<file path="src/rtl/interrupt_controller_pkg.sv">
// -----------------------------------------------------------------------------
// interrupt_controller_pkg
// Shared definitions for the interrupt controller slice:
//   - state_t     : FSM state encoding (IDLE, REQ, SERVICE)
//   - NSRC        : number of device interrupt sources
//   - *_IDN       : device ID numbers reported on idn (index + 1, 0 = none)
//   - idn_of()    : maps a source index to its device ID number
// No ports (package).
// -----------------------------------------------------------------------------
package interrupt_controller_pkg;

  localparam int NSRC = 4;

  localparam int TIMER_IDN = 1;
  localparam int KEYS_IDN  = 2;
  localparam int SW_IDN    = 3;
  localparam int SPARE_IDN = 4;

  typedef enum logic [1:0] {
    IDLE    = 2'd0,
    REQ     = 2'd1,
    SERVICE = 2'd2
  } state_t;

  // Device IDs are one-based so that zero can mean "no source".
  function automatic int idn_of(input int idx);
    return idx + 1;
  endfunction

endpackage

</file>
<file path="src/rtl/interrupt_controller_priority_encoder.sv">
// -----------------------------------------------------------------------------
// interrupt_controller_priority_encoder
// Fixed-priority encoder: the lowest set bit of the eligible vector wins.
// Ports:
//   eligible  in   NSRC   candidate sources (pending & mask)
//   idx       out  IDXW   index of the winning source (0 when none)
//   valid     out  1      at least one source is eligible
// -----------------------------------------------------------------------------
module interrupt_controller_priority_encoder #(
  parameter int NSRC = 4,
  parameter int IDXW = 2
) (
  input  logic [NSRC-1:0] eligible,
  output logic [IDXW-1:0] idx,
  output logic            valid
);

  // Scan from the highest index down so the lowest set bit is written last.
  always_comb begin
    idx   = '0;
    valid = 1'b0;
    for (int i = NSRC - 1; i >= 0; i--) begin
      if (eligible[i]) begin
        idx   = IDXW'(i);
        valid = 1'b1;
      end
    end
  end

endmodule

</file>
<file path="src/rtl/interrupt_controller.sv">
// -----------------------------------------------------------------------------
// interrupt_controller
// Edge-triggered, non-nesting interrupt controller. Rising edges on irq set
// pending bits; the highest-priority (lowest index) enabled pending source is
// latched and presented to the CPU until it is accepted, then the controller
// waits in SERVICE until return-from-interrupt.
// Ports:
//   clk      in   1      clock, rising edge
//   reset    in   1      asynchronous active-high reset
//   irq      in   NSRC   device request lines (edge-sensitive)
//   irqMask  in   NSRC   per-source enable
//   intaSig  in   1      CPU accepted the interrupt this cycle
//   isReti   in   1      CPU executing return-from-interrupt this cycle
//   inta     out  1      interrupt request (high only in REQ)
//   idn      out  DBITS  device ID of the requested source, 0 = none
//   devAck   out  NSRC   one-cycle acknowledge to the serviced device
//   pending  out  NSRC   current pending bits
// -----------------------------------------------------------------------------
module interrupt_controller #(
  parameter int DBITS = 32,
  parameter int NSRC  = interrupt_controller_pkg::NSRC
) (
  input  logic             clk,
  input  logic             reset,
  input  logic [NSRC-1:0]  irq,
  input  logic [NSRC-1:0]  irqMask,
  input  logic             intaSig,
  input  logic             isReti,
  output logic             inta,
  output logic [DBITS-1:0] idn,
  output logic [NSRC-1:0]  devAck,
  output logic [NSRC-1:0]  pending
);

  import interrupt_controller_pkg::*;

  localparam int IDXW = (NSRC > 1) ? $clog2(NSRC) : 1;

  state_t            state;
  logic [NSRC-1:0]   irq_prev;
  logic [NSRC-1:0]   pend_q;
  logic [NSRC-1:0]   dev_ack_q;
  logic [NSRC-1:0]   rise;
  logic [NSRC-1:0]   eligible;
  logic [IDXW-1:0]   sel_idx;
  logic              sel_valid;
  logic [IDXW-1:0]   latched_idx;
  logic              inta_q;
  logic [DBITS-1:0]  idn_q;

  assign rise     = irq & ~irq_prev;
  assign eligible = pend_q & irqMask;

  interrupt_controller_priority_encoder #(
    .NSRC (NSRC),
    .IDXW (IDXW)
  ) u_priority_encoder (
    .eligible (eligible),
    .idx      (sel_idx),
    .valid    (sel_valid)
  );

  // Edge capture, pending bookkeeping and the IDLE/REQ/SERVICE FSM share one
  // process because acceptance clears pending in the same edge it changes
  // state; a fresh edge on the accepted source is OR-ed in after the clear so
  // that a set always wins over the clear.
  always_ff @(posedge clk or posedge reset) begin
    if (reset) begin
      state       <= IDLE;
      irq_prev    <= '0;
      pend_q      <= '0;
      dev_ack_q   <= '0;
      latched_idx <= '0;
      inta_q      <= 1'b0;
      idn_q       <= '0;
    end else begin
      irq_prev  <= irq;
      pend_q    <= pend_q | rise;
      dev_ack_q <= '0;
      case (state)
        IDLE: begin
          if (sel_valid) begin
            state       <= REQ;
            latched_idx <= sel_idx;
            inta_q      <= 1'b1;
            idn_q       <= DBITS'(idn_of(int'(sel_idx)));
          end
        end
        // The latched request stays up until accepted, regardless of mask
        // changes or newly pending higher-priority sources.
        REQ: begin
          if (intaSig) begin
            state     <= SERVICE;
            inta_q    <= 1'b0;
            idn_q     <= '0;
            dev_ack_q <= NSRC'(1) << latched_idx;
            pend_q    <= (pend_q & ~(NSRC'(1) << latched_idx)) | rise;
          end
        end
        SERVICE: begin
          if (isReti) begin
            state <= IDLE;
          end
        end
        default: begin
          state  <= IDLE;
          inta_q <= 1'b0;
          idn_q  <= '0;
        end
      endcase
    end
  end

  assign inta    = inta_q;
  assign idn     = idn_q;
  assign devAck  = dev_ack_q;
  assign pending = pend_q;

endmodule

</file>
<file path="config.mk">
export PLATFORM = asap7
export DESIGN_NAME = interrupt_controller
export DESIGN_NICKNAME = d
export VERILOG_FILES = /design/src/rtl/interrupt_controller_pkg.sv /design/src/rtl/interrupt_controller_priority_encoder.sv /design/src/rtl/interrupt_controller.sv
export SDC_FILE = /design/constraint.sdc
export NUM_CORES = 1
export LEC_CHECK = 0
export ABC_AREA = 1
export BUFFER_PORTS_ARGS = -buffer_cell BUFx2_ASAP7_75t_R
export CELL_PAD_IN_SITES_DETAIL_PLACEMENT = 1
export CELL_PAD_IN_SITES_GLOBAL_PLACEMENT = 1
export CORE_AREA = 1.2 1.2 7.9 8.1
export CORNER = TC
export CTS_BUF_LIST = BUFx8_ASAP7_75t_R
export DETAILED_ROUTE_END_ITERATION = 6
export DIE_AREA = 0 0 9.1 9.3
export HOLD_SLACK_MARGIN = 10.0
export PLACE_DENSITY_LB_ADDON = 0.1
export SETUP_SLACK_MARGIN = 10.0
export SYNTH_ARGS = -nofsm -noshare
export SYNTH_HDL_FRONTEND = slang
export SYNTH_SLANG_ARGS = --single-unit
</file>
<file path="constraint.sdc">
# times in ps, capacitances in fF
create_clock -name clk -period 250 [get_ports clk]
set_input_delay 50 -clock clk [delete_from_list [all_inputs] [get_ports clk]]
set_output_delay 50 -clock clk [all_outputs]
set_load 10 [all_outputs]
</file>
==> run summary, run 1 <==
H-tree depth: 1
Synth Cell Area: 16.2 um^2
M4 wire len: 34 um
ANT nets after route: 0
# IOs: 53
Startpoint Class: flop
Main combinational cell family by area after synthesis: simple AND/OR/NAND/NOR gates
Hold Buf Count CTS: 4
CP Capture Type: output port
Core area: 44.8 um^2
CTS tree: built
Compound-Gate Fraction of Synth Area: 12.0%
Tmin final: 228 ps
Detailed-placement wirelength estimate: 263 um
Sequential Area: 7.58 um^2
Clock skew: 2.44 ps
Main area contributors after synthesis: DFFASRHQNx1 47%, BUFx2 13%, NAND2x1 6.5%
Syn Area/Cell: 0.132 um^2
Area growth syn-to-layout: 24.4%
Outcome: finished, final reports clean
Wire length on M2: 98 um
Req. time, crit path: 200 ps
Largest net degree at the start of global routing: 21
Multi-input logic area: 5.47 um^2
ANT cells: 0
Fraction of the mapped netlist area in adder cells: 0%
CP max FO: 3
# rows: 25
Cell Count, Final, Fillers Out: 222
NetSw: 242 uW
Clock tree sinks: 20
Routing usage on M2: 8.70%
Layout cell share with drive strength beyond 1: 30.2%
Finished Core Util: 45.1%
Initial cell density of the core: 36.2%
Placed cell count: 214
GRT overflow: 0
Leak: 0.0119 uW
Part of the power in combinational logic: 53.2%
Fmax: 4390 MHz
Layout fillers: 328
GPL Wtd Cong: 0.485
Later-pin clock latency in the skew report: 45 ps
Yosys top cell by area: DFFASRHQNx1
Worst Path Class, Setup: reg2out
Postcts setup bufs: 0
XOR/XNOR Fraction of Synth Area: 0%
CTS Buf Count: 3
Total power: 472 uW
Most Crowded Layer GR: M3
Simple-gate area share of the yosys netlist: 21.6%
Seq cells post-synth: 20
Yosys top cell area share: 46.7%
PwrDens: 23,400 nW/um^2
Die width: 9.10 um
DR DRC count: 0
Max-cap viol count: 0
DR WL M3: 146 um
Synth warn: 1
Library cells used by synthesis: 21
First-pass DRT Iterations: 2
Setup TNS: 0 ps
Synth Instances: 123
Switching Share: 51.2%
Part of the power in registers: 30.9%
Final hold vios: 0
Global-route wire length before repair: 507 um
GRT M3 Usage: 9.52%
Routed len/inst: 1.37 um
CTS Buffer Depth: 2
Die Y: 9.30 um
Arr. time, crit path: 178 ps
Final Cycle Share: 91.1%
Final Max Tran Viols: 0
Clock group share of total power: 15.9%
Detailed Route WL: 305 um
Post-synthesis sequential area ratio: 46.7%
Worst Tran Pin Value: 173 ps
Final setup vio count: 0
Via density: 4.53
Gr usage total: 4.77%
Int Power: 230 uW
Fin nets: 185
Vias in the first global route: 1,106
Clock transition at path regs: 17 ps
Post-CTS resize count: 0
Worst slew margin: 45.9%
M4 Track Usage GR: 2.50%
Worst hold path class: in2reg
Violation count after the first detailed-route iteration: 2
Die area: 84.6 um^2
Root Buffer: BUFx8
Unrepaired setup endpoints after global routing: false
IR drop worst, VDD: 0.00368 V
IO Port Bufs: 23
Routed via count: 1,006
==> registers in the layout, summed over array words and instances, names as in the netlist <==
register,count
devAck,4
inta,1
idn,3
state,2
pending,4
irq_prev,4
latched_idx,2
==> per-stage QoR <==
step / worst slack [ps] / hold slack, ps / instance area, um^2
global placement: 42.3 / 56.6 / 19.3
finish: 22.2 / 22.9 / 20.2
detailed placement: 38.5 / 56.7 / 19.3
CTS: 21.4 / 22.6 / 20.2
global route: 18.3 / 22.3 / 20.2
floorplan: 35.0 / 39.6 / 18.3
==> cells in the final DEF, fill, tap and decap left out <==
cell          n
NAND2x1      12
INVx1        15
NAND2x2       3
AO21x1        3
AOI22x1       1
INVx3         4
OR3x1         1
OR2x2         1
DFFASRHQNx1  20
AO21x2        4
OAI21x1       6
NOR2x2        5
NOR2x1       10
INVx2         2
AOI21x1       2
OA21x2        2
BUFx8         3
AND2x2        1
NAND3x1       1
TIEHIx1      20
TIELOx1      29
BUFx2        27
==> power groups by stage <==
stage	registers (uW)	logic (uW)	clock network (uW)
finish	146	251	75.0
global placement	147	251	0
detailed placement	148	252	0
floorplan	146	226	0
global route	148	263	80.5
CTS	146	254	77.3
==> layout make-up <==
| class | instances | share of cell area [%] |
|---|---|---|
| repair buffers | 27 | 9.74 |
| well taps | 50 | 7.22 |
| tie cells | 49 | 10.6 |
| clock buffers | 3 | 2.60 |
| inverters | 20 | 4.91 |
| clock inverters | 1 | 0.361 |
| multi-input cells | 52 | 27.1 |
| flip-flops and latches | 20 | 37.5 |
==> layer usage <==
layer	vias to the layer above	share of wire, %
M6	0	0
M7	-	0
M5	0	8.5
M1	387	-
M4	36	11
M3	61	48
M2	522	32
==> kinds of logic (layout without fill, tap and decap cells) <==
| family | count (synthesis) | after routing |
|---|---|---|
| buf+inv | 49 | 51 |
| other cells | 2 | 49 |
| compound gates | 18 | 18 |
| flops | 20 | 20 |
| simple gates | 34 | 34 |
==> worst paths after layout <==
check | start | endpoint | slack, ps | depth (start not counted)
setup / recovery | pending[0] | pending[0] | 22 | 2
hold / removal | irq[1] | irq_prev[1] | 23 | 2
setup reg to reg | state[0] | latched_idx[0] | 38 | 4
hold reg to reg | idn[0] | idn[0] | 57 | 1
max in group asynchronous | reset | idn[1] | 174 | 2
min in group asynchronous | reset | irq_prev[0] | 43 | 2
==> synthesized netlist by cell type <==
library cell	number
AND2x2	1
AO21x1	3
AO21x2	4
AOI21x1	2
AOI22x1	1
BUFx2	29
DFFASRHQNx1	20
INVx1	15
INVx2	2
INVx3	3
NAND2x1	12
NAND2x2	3
NAND3x1	1
NOR2x1	10
NOR2x2	5
OA21x2	2
OAI21x1	6
OR2x2	1
OR3x1	1
TIEHIx1	1
TIELOx1	1
==> critical path, cell delays in order (launching register included) <==
cell,delay [ps]
DFFASRHQNx1,71
INVx3,19
BUFx2,41
Note: power is estimated with default switching activity, not from simulation.
==> run 2, diff against run 1 <==
--- a/config.mk
+++ b/config.mk
@@ -5,15 +5,14 @@
 export SDC_FILE = /design/constraint.sdc
 export NUM_CORES = 1
 export LEC_CHECK = 0
-export ABC_AREA = 1
 export BUFFER_PORTS_ARGS = -buffer_cell BUFx2_ASAP7_75t_R
 export CELL_PAD_IN_SITES_DETAIL_PLACEMENT = 1
 export CELL_PAD_IN_SITES_GLOBAL_PLACEMENT = 1
-export CORE_AREA = 1.2 1.2 7.9 8.1
+export CORE_AREA = 1.2 1.2 7.7 7.9
 export CORNER = TC
 export CTS_BUF_LIST = BUFx8_ASAP7_75t_R
 export DETAILED_ROUTE_END_ITERATION = 6
-export DIE_AREA = 0 0 9.1 9.3
+export DIE_AREA = 0 0 8.9 9.1
 export HOLD_SLACK_MARGIN = 10.0
 export PLACE_DENSITY_LB_ADDON = 0.1
 export SETUP_SLACK_MARGIN = 10.0
==> run 2 against run 1 <==
  * Count of clock-buffer cells in the layout is the same
  * Synthesized cell count fell by 8.1%
  * Setup slack improved by 2.4 ps
  * Sequential share of layout area is 2.7 points higher
  * Clock power is 6.4% lower
  * Cell count shrank 5.9%
==> run summary, run 2 <==
Outcome: finished, final reports clean
Worst hold path class: in2reg
Max-cap viol count: 0 (unchanged)
Seq cells post-synth: 20 (unchanged)
CP Capture Type: output port
Vias in the first global route: 1,010 (-8.7%)
H-tree depth: 1 (unchanged)
Largest net degree at the start of global routing: 21 (unchanged)
Finished Core Util: 45.2% (+0.16 points)
Gr usage total: 4.58% (-0.19 points)
Synth Instances: 113 (-8.1%)
# rows: 24 (-4.0%)
CTS Buffer Depth: 2 (unchanged)
Fmax: 4440 MHz (+1.0%)
Later-pin clock latency in the skew report: 45 ps (about the same)
First-pass DRT Iterations: 3 (+1)
Final Max Tran Viols: 0 (unchanged)
Clock tree sinks: 20 (unchanged)
Hold WS: 23.4 ps (+0.518 ps)
GPL Wtd Cong: 0.514 (+6.1%)
CP max FO: 3 (unchanged)
CTS Buf Count: 3 (unchanged)
Placed Area: 18.0 um^2 (-6.7%)
# IOs: 53 (unchanged)
Final setup vio count: 0 (unchanged)
Routed via count: 975 (-3.1%)
Die area: 81.0 um^2 (-4.3%)
Die width: 8.90 um (-2.2%)
Core area: 41.6 um^2 (-7.1%)
DR DRC count: 0 (unchanged)
Top cells by count, synth: 29 x BUFx2, 20 x DFFASRHQNx1, 16 x INVx1
Post-synthesis sequential area ratio: 50.5% (+3.9 points)
Detailed-placement wirelength estimate: 243 um (-7.6%)
GRT overflow: 0 (unchanged)
Synth warn: 1 (unchanged)
Library cells used by synthesis: 25 (+19%)
Violation count after the first detailed-route iteration: 8 (+6)
Detailed Route WL: 290 um (-4.9%)
IO Port Bufs: 23 (unchanged)
Arr. time, crit path: 175 ps (-2 ps)
Final Cycle Share: 90.2% (-0.94 points)
Main area contributors after synthesis: DFFASRHQNx1 51%, BUFx2 14%, INVx1 4.7%
Layout cell share with drive strength beyond 1: 32.9% (+2.7 points)
Leak: 0.0112 uW (-5.6%)
IR drop worst, VDD: 0.00378 V (+2.7%)
Root Buffer: BUFx8
Most used DFF post-synth: DFFASRHQNx1
Tmin final: 225 ps (-2.36 ps)
Yosys top cell by area: DFFASRHQNx1
ANT cells: 0 (unchanged)
Via density: 4.67 (+2.9%)
Setup TNS: 0 ps (unchanged)
Unrepaired setup endpoints after global routing: false
Worst slew margin: 46.9% (+1.0 points)
Fin nets: 175 (-5.4%)
Commonest non-fill, non-tap cell in the layout: TIELOx1
Syn Area/Cell: 0.133 um^2 (+0.55%)
Req. time, crit path: 200 ps (about the same)
Routed len/inst: 1.39 um (+1.0%)
Design area: 18.8 um^2 (-6.8%)
ANT nets after route: 0 (unchanged)
PwrDens: 25,400 nW/um^2 (+8.7%)
Startpoint Class: flop
Die Y: 9.10 um (-2.2%)
Clock transition at path regs: 16 ps (about the same)
Commonest non-fill, non-tap cells in the layout: 29 x TIELOx1, 27 x BUFx2, 20 x DFFASRHQNx1, 20 x TIEHIx1, 16 x INVx1
Global-route wire length before repair: 449 um (-11%)
Layout fillers: 291 (-11%)
Post-synth ARST share: 100% (unchanged)
Most used standard cell by instance count after synthesis: BUFx2
Final hold vios: 0 (unchanged)
CTS tree: built
Initial cell density of the core: 36.0% (-0.20 points)
Worst Path Class, Setup: reg2out
Clock skew: 2.23 ps (-0.214 ps)
Area growth syn-to-layout: 25.6%
Worst Tran Pin Value: 170 ps (-3.32 ps)
Synth Cell Area: 15.0 um^2 (-7.6%)
Yosys top cell area share: 50.5% (+3.9 points)
-- run 2: cell count changes after synthesis, sizes merged, moves of 2 or more --
cell   change
OAI21      -2
NOR2      -13
AO22       +3
AO21       -2
NAND2      -9
AND2       +4
OR3        +2
AND3       +5
INV        +2
OA211      +2
AO32       +2
AOI21      -2
-- run 2: power breakdown --
part / switching [uW] / leakage, uW / internal, uW / total, uW
combinational: 172 / 0.00702 / 82.8 / 254
sequential: 27.8 / 0.00348 / 126 / 154
clock: 29.2 / 0.000716 / 40.9 / 70.2
total: 229 / 0.0112 / 250 / 479
-- run 2: worst paths after layout --
path                             start           to  slack [ps]  cells after the start
max                         pending[2]   pending[2]          25                      2
min                             irq[0]  irq_prev[0]          23                      2
max reg2reg                 pending[2]       idn[0]          39                      5
min reg2reg                irq_prev[3]   pending[3]          63                      1
max in group asynchronous        reset   pending[3]         176                      2
min in group asynchronous        reset   pending[2]          45                      2
-- run 2: kinds of logic (layout without fill, tap and decap cells) --
logic type             after synthesis  after routing  share of synthesized area [%]
and+or+nand+nor                     22             22                           13.8
buffers and inverters               51             52                           21.6
AOI/OAI and AO/OA                   18             18                           13.5
DFF                                 20             20                           50.5
other                                2             49                          0.583
-- run 2: area by class of cell --
cell class	instances	area (um^2)	area share, %
well taps	48	1.40	7.43
clock buffers	3	0.525	2.79
flip-flops and latches	20	7.58	40.2
tie cells	49	2.14	11.4
multi-input cells	40	4.10	21.7
repair buffers	27	1.97	10.4
inverters	22	1.12	5.96
-- run 2: repair_timing --
action,CTS,global route
hold buffers,4,0
endpoints found under the hold margin,4,0
resized for setup,0,0
setup buffers,0,0
-- run 2: through the flow --
step	worst slack, ps	cells	total power [uW]
after floorplan	28.5	160	379
after CTS	24.7	209	482
after global routing	19.8	209	497
after detailed placement	42.8	202	411
after global placement	45.6	202	410
final	24.6	209	479
-- run 2: worst max-delay path: stages (launching register included) --
cell         delay, ps
DFFASRHQNx1         77
INVx4               14
BUFx2               38
-- run 2: layer usage --
metal | share of wire [%] | vias to the layer above | GRT usage [%] | wire, um
M1 | - | 368 | - | -
M2 | 34 | 519 | 8.23 | 100
M3 | 45 | 58 | 8.95 | 131
M4 | 10 | 30 | 1.89 | 29
M5 | 9.7 | 0 | 3.56 | 28
M6 | 0 | 0 | 0 | 0
M7 | 0 | - | 0 | 0
